<file path="config.mk">
export PLATFORM = asap7
export DESIGN_NAME = rr_grant_sequencer_4
export DESIGN_NICKNAME = d
export VERILOG_FILES = /design/src/rtl/arb_pkg.sv /design/src/rtl/rr_grant_sequencer_4_pick.sv /design/src/rtl/rr_grant_sequencer_4.sv
export SDC_FILE = /design/constraint.sdc
export NUM_CORES = 1
export LEC_CHECK = 0
export BUFFER_PORTS_ARGS = -buffer_cell BUFx2_ASAP7_75t_R
export CORE_UTILIZATION = 50
export CORNER = BC
export CTS_CLUSTER_DIAMETER = 50
export DETAILED_ROUTE_END_ITERATION = 8
export PLACE_DENSITY = 0.75
export SETUP_SLACK_MARGIN = 40.0
export SYNTH_ARGS = -nofsm -noshare
export SYNTH_HDL_FRONTEND = slang
export SYNTH_SLANG_ARGS = --single-unit
</file>
<file path="constraint.sdc">
# times in ps, capacitances in fF
create_clock -name clk -period 150 [get_ports clk]
set_input_delay 30 -clock clk [delete_from_list [all_inputs] [get_ports clk]]
set_output_delay 30 -clock clk [all_outputs]
set_load 3 [all_outputs]
</file>
<file path="src/rtl/arb_pkg.sv">
// Shared definitions for the round-robin grant sequencer.
//   state_t   : FSM encoding (IDLE / GRANT / GAP), 2 bits
//   NUM_REQ   : number of requesters
//   req_vec_t : one bit per requester
package arb_pkg;

    localparam int NUM_REQ = 4;

    typedef logic [NUM_REQ-1:0] req_vec_t;

    typedef enum logic [1:0] {
        IDLE  = 2'd0,
        GRANT = 2'd1,
        GAP   = 2'd2
    } state_t;

endpackage

</file>
<file path="src/rtl/rr_grant_sequencer_4_pick.sv">
// rr_pick_4: combinational round-robin winner selection.
//   ptr     in  2  priority pointer; scanning starts here
//   req     in  4  request vector
//   winner  out 2  first set bit of req at or above ptr, wrapping 3->0
//   any_req out 1  req != 0
module rr_pick_4
    import arb_pkg::*;
(
    input  logic [1:0] ptr,
    input  req_vec_t   req,
    output logic [1:0] winner,
    output logic       any_req
);

    logic       found;
    logic [1:0] idx;

    always_comb begin
        winner  = 2'd0;
        found   = 1'b0;
        idx     = 2'd0;
        any_req = |req;
        for (int i = 0; i < NUM_REQ; i++) begin
            // 2-bit add wraps naturally from 3 back to 0
            idx = ptr + i[1:0];
            if (!found && req[idx]) begin
                winner = idx;
                found  = 1'b1;
            end
        end
    end

endmodule

</file>
<file path="src/rtl/rr_grant_sequencer_4.sv">
// rr_grant_sequencer_4: four-requester round-robin arbiter with hold until
// release, a one-cycle gap between owners and a hold-time watchdog.
// Drives the enable/select of a downstream 2-to-4 decoder.
//   clk     in  1  system clock
//   rst_n   in  1  asynchronous active-low reset
//   req     in  4  request vector
//   done    in  1  owner releases the grant (only looked at in GRANT)
//   ena     out 1  grant valid (decoder enable)
//   sel     out 2  current owner (decoder select)
//   timeout out 1  one-cycle pulse when the watchdog revoked the grant
//   busy    out 1  state != IDLE
module rr_grant_sequencer_4
    import arb_pkg::*;
#(
    parameter int MAX_HOLD = 16,
    parameter int CNT_W    = $clog2(MAX_HOLD + 1)
) (
    input  logic       clk,
    input  logic       rst_n,
    input  req_vec_t   req,
    input  logic       done,
    output logic       ena,
    output logic [1:0] sel,
    output logic       timeout,
    output logic       busy
);

    localparam logic [CNT_W-1:0] CNT_LAST = CNT_W'(MAX_HOLD - 1);

    state_t           state_q, state_d;
    logic [1:0]       sel_q, sel_d;
    logic [1:0]       ptr_q, ptr_d;
    logic [CNT_W-1:0] cnt_q, cnt_d;
    logic             ena_q, ena_d;
    logic             timeout_q, timeout_d;
    logic             busy_q, busy_d;

    logic [1:0] winner;
    logic       any_req;
    logic       expired;
    logic       release_req;

    rr_pick_4 u_pick (
        .ptr     (ptr_q),
        .req     (req),
        .winner  (winner),
        .any_req (any_req)
    );

    // An explicit release (done or owner withdrawal) takes precedence over
    // the watchdog, so a coincident expiry is not flagged as a timeout.
    assign expired     = (cnt_q == CNT_LAST);
    assign release_req = done || !req[sel_q];

    // State register (outputs are registered alongside)
    always_ff @(posedge clk or negedge rst_n) begin
        if (!rst_n) begin
            state_q   <= IDLE;
            sel_q     <= 2'd0;
            ptr_q     <= 2'd0;
            cnt_q     <= '0;
            ena_q     <= 1'b0;
            timeout_q <= 1'b0;
            busy_q    <= 1'b0;
        end else begin
            state_q   <= state_d;
            sel_q     <= sel_d;
            ptr_q     <= ptr_d;
            cnt_q     <= cnt_d;
            ena_q     <= ena_d;
            timeout_q <= timeout_d;
            busy_q    <= busy_d;
        end
    end

    // Next-state logic
    always_comb begin
        state_d = state_q;
        sel_d   = sel_q;
        ptr_d   = ptr_q;
        cnt_d   = cnt_q;
        case (state_q)
            IDLE: begin
                if (any_req) begin
                    sel_d   = winner;
                    cnt_d   = '0;
                    state_d = GRANT;
                end
            end
            GRANT: begin
                cnt_d = cnt_q + 1'b1;
                if (release_req || expired) begin
                    ptr_d   = sel_q + 2'd1;
                    state_d = GAP;
                end
            end
            GAP:     state_d = IDLE;
            default: state_d = IDLE;
        endcase
    end

    // Output logic: next values of the registered outputs
    always_comb begin
        ena_d     = (state_d == GRANT);
        busy_d    = (state_d != IDLE);
        timeout_d = (state_q == GRANT) && expired && !release_req;
    end

    assign ena     = ena_q;
    assign sel     = sel_q;
    assign timeout = timeout_q;
    assign busy    = busy_q;

endmodule

</file>
Yosys cells after proc, flatten, opt, wreduce, memory -nomap -nowiden
Index checks and enable logic that the tools add are counted.
{"block": "classes", "add_sub_neg": 5, "mul": 0, "div_mod_pow": 0, "order_cmp": 5, "eq_ne": 4, "shifts": 0, "n_mux": 22, "bitwise_logic": 0, "n_reduce_logical": 19}
{"op": "2-bit by 3-bit < comparator with 1-bit output (second input constant)", "count": 5}
{"op": "2-bit two-way mux", "count": 6}
{"op": "1-bit binary-select mux with 2-bit select", "count": 5}
{"op": "5-bit one-hot mux with 2 select lines", "count": 1}
{"op": "1-bit two-way mux", "count": 8}
{"op": "2-bit AND reduction", "count": 3}
{"op": "5-bit by 1-bit adder with 5-bit output (second input constant)", "count": 1}
{"op": "5-bit by 4-bit == test with 1-bit output (second input constant)", "count": 1}
{"op": "1-bit logical AND", "count": 5}
{"op": "1-bit logical NOT", "count": 5}
{"op": "5-bit two-way mux", "count": 1}
{"op": "2-bit by 1-bit adder with 2-bit output (second input constant)", "count": 2}
{"op": "2-bit adder (second input constant)", "count": 2}
{"op": "2-bit by 1-bit == test with 1-bit output (second input constant)", "count": 2}
{"op": "2-bit one-hot mux with 2 select lines", "count": 1}
{"op": "2-bit nonzero test", "count": 2}
{"op": "4-bit OR reduction", "count": 1}
{"op": "2-bit logical NOT", "count": 1}
{"op": "1-bit logical OR", "count": 2}
{"op": "2-bit inequality test (second input constant)", "count": 1}
{"block": "totals", "register_bits": 14, "latchBits": 0, "mem_bits_rw": 0, "rom_bits": 0, "input_bits": 7, "output_inout_bits": 5, "elab_cells": 62, "n_memories": 0}

Logic depth before layout (Yosys ltp)
Gate-level depths: netlist of run 1.
{"block": "logic_depth", "ltp_word": 12, "depth_mapped": 6}

Cells and area by module
A second synthesis of run 1 with hierarchy kept.
{"block": "hier_totals", "hier_cells": 84, "hier_area_um2": 11.212}
{"mod": "rr_grant_sequencer_4", "instances": 1, "cells_each": 69, "area_each_um2": 9.812}
{"mod": "rr_pick_4", "instances": 1, "cells_each": 15, "area_each_um2": 1.400}

Worst setup path before layout of run 1
OpenSTA, ideal clock, no wires.
{"block": "synth_path", "kind": "flip-flop to flip-flop", "start": "register sel_q[1] (netlist: sel[1])", "end": "register ptr_q[0]", "setup_ps": 14.6, "t_arrival_ps": 145.5, "setup_slack_ps": -10.1, "stages_incl_launch_ff": 6, "path_buffers": 0, "period_less_slack_ps": 160.1, "cell_sequence": "DFFASRHQNx1 -> INVx1 -> AO21x1 -> AO22x2 -> AO21x2 -> AO21x2"}
{"block": "synth_via", "elab_chain_cells": 6}
{"item": "from (decl)", "line": "rr_grant_sequencer_4.sv:31", "rtl": "logic [1:0] sel_q, sel_d;"}
{"item": "from (signal assigned)", "line": "rr_grant_sequencer_4.sv:67", "rtl": "sel_q <= sel_d;"}
{"item": "1-bit binary-select mux with 2-bit select", "line": "rr_grant_sequencer_4.sv:53", "rtl": "assign release_req = done || !req[sel_q];"}
{"item": "1-bit two-way mux (implied by the code)", "line": "rr_grant_sequencer_4.sv:53"}
{"item": "1-bit logical NOT", "line": "rr_grant_sequencer_4.sv:53"}
{"item": "1-bit logical OR", "line": "rr_grant_sequencer_4.sv:53"}
{"item": "1-bit logical OR", "line": "rr_grant_sequencer_4.sv:92", "rtl": "if (release_req || expired) begin"}
{"item": "2-bit AND reduction (no source line)"}
{"item": "to (signal assigned)", "line": "rr_grant_sequencer_4.sv:68", "rtl": "ptr_q <= ptr_d;"}
{"item": "to (decl)", "line": "rr_grant_sequencer_4.sv:32", "rtl": "logic [1:0] ptr_q, ptr_d;"}
Every way passes these cells. The select of a mux whose other input is x is not followed.
A chain may end at the register's enable or synchronous reset.

Final worst setup path of run 1
{"block": "layout_path", "start": "register sel_q[1] (netlist: sel[1])", "end": "register ptr_q[1]"}
{"block": "layout_via", "elab_chain_cells": 6, "elab_cells_between_ends": 7, "classes_between": "1 x add/sub; 2 x mux; 4 x reduce/logical"}
{"item": "1-bit binary-select mux with 2-bit select", "line": "rr_grant_sequencer_4.sv:53"}
{"item": "1-bit two-way mux (implied by the code)", "line": "rr_grant_sequencer_4.sv:53"}
{"item": "1-bit logical NOT", "line": "rr_grant_sequencer_4.sv:53"}
{"item": "1-bit logical OR", "line": "rr_grant_sequencer_4.sv:53"}
{"item": "1-bit logical OR", "line": "rr_grant_sequencer_4.sv:92"}
{"item": "2-bit AND reduction (no source line)"}
Parallel ways exist; a longest one is shown, timed or not. The select of a mux whose other input is x is not followed.

==> results.py, run 1 <==
metrics = {
    "status": {
        "run_status": "finished with violations",
        "violations": "negative setup slack",
    },
    "critical_path": {
        "rrSetupSlack_ps": -7,
        "path_max_fanout": 5,
        "crit_path_start_kind": "flop",
        "cp_cell_sequence": "AND2x2, AO21x1, AO22x2, AO21x2, AOI21x1",
        "slowest_delay_ps": 52,
        "required_ps": 168,
        "worstPathArrival_ps": 175,
        "slowest_stage": "DFFASRHQNx1",
        "crit_family": "compound AO/OA/AOI/OAI gates",
        "crit_buf_inv": 0,
        "criticalPathCategory": "flop to flop",
        "crit_path_end_kind": "flop",
    },
    "global_route": {
        "grt_pass1_wl_um": 386,
        "globalRoute.totalOverflow": 0,
        "grt_start_max_net_pins": 14,
        "grt_pass1_vias": 853,
        "grt_usage": 0.0677,
    },
    "placement": {
        "placed_cell_area_um2": 14.7,
        "hpwl_um": 159,
        "dp_cells": 149,
        "io_buffer_count": 11,
        "gp_congestion": 0.492,
        "dp_slack_ps": -3.96,
    },
    "sta": {
        "maxSlewViolCount": 0,
        "setup-tns-final_ps": -17.6,
        "final_hold_viol_count": 0,
        "fmax_mhz": 6380,
        "slew_headroom": 0.870,
        "worst_pin_slew_ps": 41.7,
        "final.period_utilization": 1.04,
        "final-setup-viol-count": 3,
        "period_minus_slack_ps": 157,
        "rsz0062_at_grt": "yes",
        "setup_slack_ps": -6.70,
        "finalClockSkew_ps": 2.99,
    },
    "finish": {
        "final_nets": 140,
        "diodes": 0,
        "finalInstanceArea_um2": 16.9,
        "fin_cells": 166,
        "area_growth_syn_to_layout_pct": 46.2,
        "layout-drive-gt1-share": 0.485,
    },
    "detailed_routing": {
        "ant_nets": 0,
        "drt_iter0_markers": 47,
        "drt-wirelength-per-cell_um": 1.47,
        "dr.pass1.iters": 2,
        "vias_per_cell": 6.02,
        "vias": 1000,
        "drc": 0,
        "routed_wl_um": 244,
    },
    "power_and_ir_drop": {
        "p_total_uw": 956,
        "p_leak_uw": 0.00857,
        "irDropWorstVdd_mv": 24.5,
        "power.density_nw_per_um2": 56600,
    },
    "clock_network": {
        "path_clk_slew_ps": 20,
        "clock-sinks": 13,
        "clock_latency_ps": 32,
        "cts_tree": "built",
        "ctsHtreeMaxLevel": 1,
        "max-clock-path-buffers": 2,
        "numCtsBuffers": 3,
        "clockRootBuffer": "BUFx2",
    },
    "floorplanning": {
        "die_area_um2": 46.3,
        "rows": 17,
        "core-area_um2": 21.8,
        "start_util": 0.529,
        "io_pins": 12,
        "fp.dieH_um": 6.81,
        "die_w_um": 6.81,
    },
    "synthesis": {
        "synth.top_cell.area_share": 0.427,
        "yosysTopAreaCell": "DFFASRHQNx1",
        "seq_area_frac_synth": 0.427,
        "synth_cells": 83,
        "synth_cell_type_count": 28,
        "syn_avg_cell_area_um2": 0.139,
        "yosys_warnings": 1,
        "ys_ff_latch": 13,
        "synth.area.top_cells": "DFFASRHQNx1 (43%), AO21x1 (8.3%), OAI21x1 (5.1%)",
        "synth_area_um2": 11.5,
    },
    "job": {
        "maxCapViolations": 0,
    },
    "worst_hold_path": {
        "hold_class": "input pin to asynchronous set/reset pin",
    },
}
-- placed cells by master (no fill, tap or decap), drive strengths merged --
cell	n
OR3	2
OR4	2
AND2	4
AND5	1
OAI21	5
AO21	13
BUF	38
XOR2	1
OA21	4
AO22	1
DFFASRHQN	13
AOI211	2
OAI22	2
AND4	1
INV	14
AO32	1
NOR2	5
AO221	1
AND3	2
AOI21	3
TIEHI	13
NAND2	4
-- power breakdown --
group	internal [µW]	total, µW	leakage [µW]	switching, µW
Combinational	321	593	0.00675	272
Clock	71.7	117	0.000359	45.4
Sequential	195	246	0.00146	51.4
Total	587	956	0.00857	368
-- logic make-up (layout without fill, tap and decap cells) --
family	after synthesis	count (layout)	share of synthesized area
buffers and inverters	15	52	0.0682
flip-flops	13	13	0.427
AO/OA/AOI/OAI	32	32	0.308
XOR/XNOR	1	1	0.0139
AND/OR/NAND/NOR	21	21	0.179
other	1	13	0.00379
-- sequential cells by signal, indices dropped and copies added (netlist names) --
name / cells
state_q: 2
ptr_q: 2
cnt_q: 5
sel: 2
timeout: 1
busy: 1
-- cells in the mapped netlist --
cell type,instances
NOR2x1,4
AND5x1,1
XOR2x2,1
DFFASRHQNx1,13
TIEHIx1,1
AND4x2,1
OA21x2,4
NAND2x1,3
NAND2x2,1
OR3x1,1
AOI21x1,3
OR4x2,1
INVx1,12
AO32x1,1
AO22x2,1
OAI21x1,5
BUFx6f,1
AO21x2,2
NOR2x2,1
OAI22x1,2
OR3x2,1
AOI211x1,2
AO221x1,1
OR4x1,1
AND3x1,2
AND2x2,4
AO21x1,11
INVx2,2
-- per-layer routing --
metal	global-route usage	wire (µm)
M2	0.167	84
M3	0.129	121
M4	0.0172	32
M5	0.0185	6
M6	0	0
M7	0	0
-- final timing paths --
path / start / end / cells after the start
worst max-delay path: sel[1] / ptr_q[1] / 5
worst min-delay path: rst_n / cnt_q[0] / 2
worst max register to register: sel[1] / ptr_q[1] / 5
worst min register to register: cnt_q[4] / cnt_q[4] / 1
max in group asynchronous: rst_n / ptr_q[1] / 2
min in group clk: done / timeout / 4
-- worst reg2reg max path, stage by stage (launching register included) --
cell	delay, ps
DFFASRHQNx1	52
AND2x2	20
AO21x1	15
AO22x2	24
AO21x2	24
AOI21x1	9
-- layout make-up --
cell class                 instances  area, µm²
tie                               13      0.569
tap                               34      0.991
timing repair buffer              34       3.15
clock buffer                       4      0.452
sequential                        13       4.93
fill                              97       4.93
inverter                          14      0.700
multi-input combinational         54       6.09
-- through the flow --
| step | hold slack (ps) | util |
|---|---|---|
| after CTS | 10.5 | 0.759 |
| after floorplan | 13.1 | - |
| after global placement | 34.5 | 0.674 |
| after detailed placement | 34.6 | 0.674 |
| after global routing | 10.6 | 0.774 |
| final | 9.41 | 0.774 |
-- repair_timing --
action / in CTS / in global routing
pin swaps: 9 / 6
endpoints found under the setup margin: 17 / 18
hold buffers: 1 / 0
endpoints found under the hold margin: 8 / 0
gates resized for setup: 11 / 1
setup buffers: 9 / 3
Power figures use the tool's default switching activity.
==> run 2: changes to the inputs <==
BUFFER_PORTS_ARGS = -buffer_cell BUFx3_ASAP7_75t_R   (was -buffer_cell BUFx2_ASAP7_75t_R)
==> run 2 against run 1 <==
  * The flow still finishes with violations (negative setup slack)
  * Total power is 5.0% lower
  * Sequential power is 2% lower
  * Register-to-register slack about the same
  * Critical path depth is the same
  * Non-clock buffer count decreased by 1
  * Global-route usage fell by 0.25 points
  * Count of clock-buffer cells in the layout did not move
  * Via count is 4.1% lower
  * Combinational power is 0.7% lower
  * Clock skew fell by 1.3 ps
  * Largest power group unchanged
  * Highest routed layer unchanged
==> results.py, run 2 (synthesized netlist as in run 1, its figures left out) <==
metrics = {
    "status": {
        "run_status": "finished with violations",
        "violations": "negative setup slack",
    },
    "critical_path": {
        "regToRegStartpoint": "sel[1]",
        "worstPathArrival_ps": 175,
        "cp_cell_sequence": "AND2x2, AO21x1, AO22x2, AO21x2, AOI21x1",
        "crit_cells": 5,
        "required_ps": 169,
        "criticalPathCategory": "flop to flop",
        "crit_buf_inv": 0,
        "crit_family": "compound AO/OA/AOI/OAI gates",
        "r2r-end": "ptr_q[1]",
        "path_max_fanout": 5,
        "rrSetupSlack_ps": -6,
        "rr_worst_depth": 5,
        "crit_path_end_kind": "flop",
        "slowest_stage": "DFFASRHQNx1",
        "slowest_delay_ps": 52,
        "crit_path_start_kind": "flop",
    },
    "sta": {
        "rsz0062_at_grt": "yes",
        "final_hold_viol_count": 0,
        "worst_pin_slew_ps": 38.0,
        "final.period_utilization": 1.04,
        "finalClockSkew_ps": 1.73,
        "maxSlewViolCount": 0,
        "period_minus_slack_ps": 156,
        "final-setup-viol-count": 3,
        "setup-tns-final_ps": -14.1,
        "fmax_mhz": 6420,
        "slew_headroom": 0.881,
        "hold_ws_ps": 5.44,
        "setup_slack_ps": -5.87,
    },
    "detailed_routing": {
        "vias": 959,
        "vias_per_cell": 5.81,
        "dr.pass1.iters": 2,
        "routed_wl_um": 225,
        "ant_nets": 0,
        "drt-wirelength-per-cell_um": 1.36,
        "drc": 0,
        "drt_iter0_markers": 18,
    },
    "finish": {
        "layout_common_cells": "BUFx3 (28), DFFASRHQNx1 (13), TIEHIx1 (13)",
        "layout-drive-gt1-share": 0.489,
        "fin_cells": 165,
        "diodes": 0,
        "postLayoutCoreUtil": 0.765,
        "final_nets": 139,
        "largest_reg_flops": 5,
        "area_growth_syn_to_layout_pct": 44.6,
        "layout_commonest_cell": "BUFx3",
        "top_register": "cnt_q",
        "fillers": 101,
    },
    "floorplanning": {
        "rows": 17,
        "core-area_um2": 21.8,
        "die_w_um": 6.81,
        "start_util": 0.529,
        "die_area_um2": 46.3,
        "fp.dieH_um": 6.81,
        "io_pins": 12,
    },
    "worst_hold_path": {
        "hold_class": "input pin to asynchronous set/reset pin",
    },
    "placement": {
        "dp_cells": 149,
        "io_buffer_count": 11,
        "hpwl_um": 162,
        "gp_congestion": 0.485,
    },
    "global_route": {
        "grt_usage": 0.0652,
        "globalRoute.totalOverflow": 0,
        "grt_pass1_vias": 868,
        "grt_pass1_wl_um": 369,
        "grt_start_max_net_pins": 14,
    },
    "clock_network": {
        "path_clk_slew_ps": 18,
        "ctsHtreeMaxLevel": 1,
        "max-clock-path-buffers": 2,
        "numCtsBuffers": 3,
        "clockRootBuffer": "BUFx2",
        "clock-sinks": 13,
        "cts_tree": "built",
        "clock_latency_ps": 31,
    },
    "power_and_ir_drop": {
        "power.density_nw_per_um2": 54400,
        "irDropWorstVdd_mv": 20.1,
        "p_leak_uw": 0.00841,
    },
    "job": {
        "maxCapViolations": 0,
    },
}
-- run 2: cell types whose count changed in the layout (fill, tap and decap cells not counted), sizes merged --
| cell | delta |
|---|---|
| BUF | -1 |
-- run 2: worst max-delay path by stage --
stage	end	startpoint	slack [ps]
floorplan	ptr_q[1]	sel[1]	-6
global placement	ptr_q[1]	sel[1]	-2
detailed placement	ptr_q[1]	sel[1]	-5
CTS	ptr_q[1]	sel[1]	-6
global route	ptr_q[1]	sel[1]	-10
finish	ptr_q[1]	sel[1]	-6
-- run 2: cell type report --
class | instances | area, µm² | area share
multi-input cells | 54 | 6.09 | 0.365
inverters | 14 | 0.714 | 0.0428
tie cells | 13 | 0.569 | 0.0341
clock buffers | 4 | 0.292 | 0.0175
repair buffers | 33 | 3.11 | 0.186
well taps | 34 | 0.991 | 0.0594
flip-flops and latches | 13 | 4.93 | 0.295
-- run 2: layer usage --
metal	share of wire	routed length, µm	GRT usage
M2	0.33	75	0.148
M3	0.52	117	0.132
M4	0.12	28	0.0219
M5	0.018	4	0.0166
M6	0	0	0
M7	0	0	0
-- run 2: where the power goes --
group	internal [µW]	switching, µW	total, µW
combinational	318	271	589
clock	35.5	43.9	79.4
sequential	195	45.3	240
total	548	360	908
-- run 2: worst reg2reg max path: stages, from the launching register on --
cell         delay, ps
DFFASRHQNx1         52
AND2x2              20
AO21x1              15
AO22x2              24
AO21x2              23
AOI21x1              9
-- run 2: metrics by stage --
stage | worst slack (ps) | power [µW] | cell area (µm²)
after global placement | -2.07 | 702 | 14.9
after global routing | -9.83 | 937 | 16.7
after detailed placement | -5.11 | 707 | 14.9
final | -5.87 | 908 | 16.7
after floorplan | -5.78 | 601 | 12.2
after CTS | -6.02 | 895 | 16.6
-- run 2: timing repair --
| action | CTS | global route |
|---|---|---|
| setup buffers | 10 | 1 |
| endpoints found under the hold margin | 13 | 0 |
| hold buffers | 1 | 0 |
| resized for setup | 6 | 2 |
| setup endpoints to repair | 17 | 18 |
| pin swaps | 11 | 2 |
==> run 3: changes to the inputs <==
CELL_PAD_IN_SITES_DETAIL_PLACEMENT = 0   (was not set)
CELL_PAD_IN_SITES_GLOBAL_PLACEMENT = 1   (was not set)
CORE_UTILIZATION = 40   (was 50)
PLACE_DENSITY = not set   (was 0.75)
PLACE_DENSITY_LB_ADDON = 0.1   (was not set)
==> run 3 against run 2 <==
  * The flow still finishes with violations (negative setup slack)
  * Total power is 7.1% higher
  * Final cell count is 6.1% higher
  * Sequential power hardly changed
  * Critical path depth stayed put
  * Non-clock buffer count is 6 higher
  * Core utilization is 13 points lower
  * Sequential share of layout area is 1.3 points lower
  * Global-route usage is 1.0 points lower
  * First-iteration DRC count is 89% higher
  * Critical endpoint unchanged
  * Largest cell class unchanged
==> results.py, run 3 (synthesized netlist as in run 1, its figures left out) <==
metrics = {
    "power_and_ir_drop": {
        "power.density_nw_per_um2": 55800,
        "p_total_uw": 972,
        "p_leak_uw": 0.00906,
        "irDropWorstVdd_mv": 23.6,
    },
    "clock_network": {
        "path_clk_slew_ps": 17,
        "max-clock-path-buffers": 2,
        "ctsHtreeMaxLevel": 1,
        "numCtsBuffers": 3,
        "clockRootBuffer": "BUFx2",
        "clock_latency_ps": 30,
        "cts_tree": "built",
        "clock-sinks": 13,
    },
    "sta": {
        "fmax_mhz": 6330,
        "final.period_utilization": 1.05,
        "period_minus_slack_ps": 158,
        "final_hold_viol_count": 0,
        "worst_pin_slew_ps": 38.3,
        "setup_slack_ps": -7.89,
        "slew_headroom": 0.880,
        "finalClockSkew_ps": 1.67,
        "maxSlewViolCount": 0,
        "rsz0062_at_grt": "yes",
        "final-setup-viol-count": 3,
    },
    "status": {
        "run_status": "finished with violations",
        "violations": "negative setup slack",
    },
    "critical_path": {
        "required_ps": 168,
        "criticalPathCategory": "flop to flop",
        "regToRegStartpoint": "sel[1]",
        "path_max_fanout": 5,
        "rrSetupSlack_ps": -8,
        "worstPathArrival_ps": 176,
        "rr_worst_depth": 5,
        "crit_path_end_kind": "flop",
        "r2r-end": "ptr_q[1]",
        "crit_path_start_kind": "flop",
    },
    "finish": {
        "largest_reg_flops": 5,
        "area_growth_syn_to_layout_pct": 51.0,
        "top_register": "cnt_q",
        "final_nets": 145,
        "layout_common_cells": "BUFx3 (32), DFFASRHQNx1 (13), TIEHIx1 (13)",
        "fin_cells": 175,
        "layout_commonest_cell": "BUFx3",
        "diodes": 0,
        "layout-drive-gt1-share": 0.504,
    },
    "detailed_routing": {
        "dr_wl_m4_um": 16,
        "ant_nets": 0,
        "dr.pass1.iters": 2,
        "routed-wl-m3_um": 102,
        "vias_per_cell": 5.50,
        "drc": 0,
        "drt_iter0_markers": 34,
        "vias": 963,
        "drt-wirelength-per-cell_um": 1.26,
        "drt-m2-wl_um": 91,
        "routed_wl_um": 220,
    },
    "placement": {
        "hpwl_um": 169,
        "io_buffer_count": 11,
        "gp_congestion": 0.491,
        "dp_cells": 156,
    },
    "floorplanning": {
        "start_util": 0.421,
        "die_w_um": 7.37,
        "io_pins": 12,
        "rows": 19,
        "fp.dieH_um": 7.37,
        "core-area_um2": 27.4,
        "die_area_um2": 54.3,
    },
    "global_route": {
        "grt_pass1_vias": 889,
        "grt_pass1_wl_um": 369,
        "globalRoute.totalOverflow": 0,
        "grt_start_max_net_pins": 14,
        "grt_usage": 0.0548,
    },
    "worst_hold_path": {
        "hold_class": "input pin to asynchronous set/reset pin",
    },
    "job": {
        "maxCapViolations": 0,
    },
}
==> run 3: how the worst max path moves through the flow <==
stage / from / to
6_report: sel[1] / ptr_q[1]
5_1_grt: sel[1] / ptr_q[1]
4_1_cts: sel[1] / ptr_q[1]
3_5_place_dp: sel[1] / ptr_q[1]
3_3_place_gp: sel[1] / ptr_q[1]
2_1_floorplan: sel[1] / ptr_q[1]
==> run 3: power breakdown <==
group | switching, µW | total (µW) | internal (µW)
registers | 47.2 | 242 | 195
clock network | 41.2 | 76.7 | 35.4
logic | 280 | 654 | 374
total | 368 | 972 | 604
==> run 3: area by class of cell <==
| type | count | area [µm²] |
|---|---|---|
| inverter | 14 | 0.700 |
| timing repair buffer | 39 | 3.75 |
| clock buffer | 4 | 0.292 |
| tie | 13 | 0.569 |
| sequential | 13 | 4.93 |
| multi-input combinational | 54 | 6.09 |
| tap | 38 | 1.11 |
| fill | 148 | 9.99 |
==> run 3: through the flow <==
step                setup TNS, ps  utilization  area [µm²]  hold slack, ps  worst slack [ps]
global route                -37.4        0.636        17.4            5.82             -12.6
global placement            -6.93        0.556        15.2            34.5             -3.74
floorplan                   -13.5            -        12.2            13.1             -5.78
CTS                         -20.6        0.636        17.4            6.67             -7.97
detailed placement          -15.8        0.556        15.2            34.4             -7.10
finish                      -20.1        0.636        17.4            6.56             -7.89
==> run 3: timing repair <==
item	CTS	global route
setup endpoints to repair	18	18
hold endpoints to repair	13	0
cloned	0	0
pin swaps	10	7
hold buffers	1	0
gates resized for setup	7	0
setup buffers	14	0
==> run 3: metal layers <==
layer  up-vias  part of all wire  track usage
M1         381                 -            -
M2         520              0.41        0.131
M3          50              0.46        0.100
M4          12             0.073       0.0152
M5           0             0.045       0.0228
M6           0                 0            0
M7           -                 0            0
==> run 3: worst max-delay path, cell delays in order (launching register included) <==
cell         delay (ps)
DFFASRHQNx1          54
AND2x2               21
AO21x1               16
AO22x2               24
AO21x2               22
AOI21x1               9
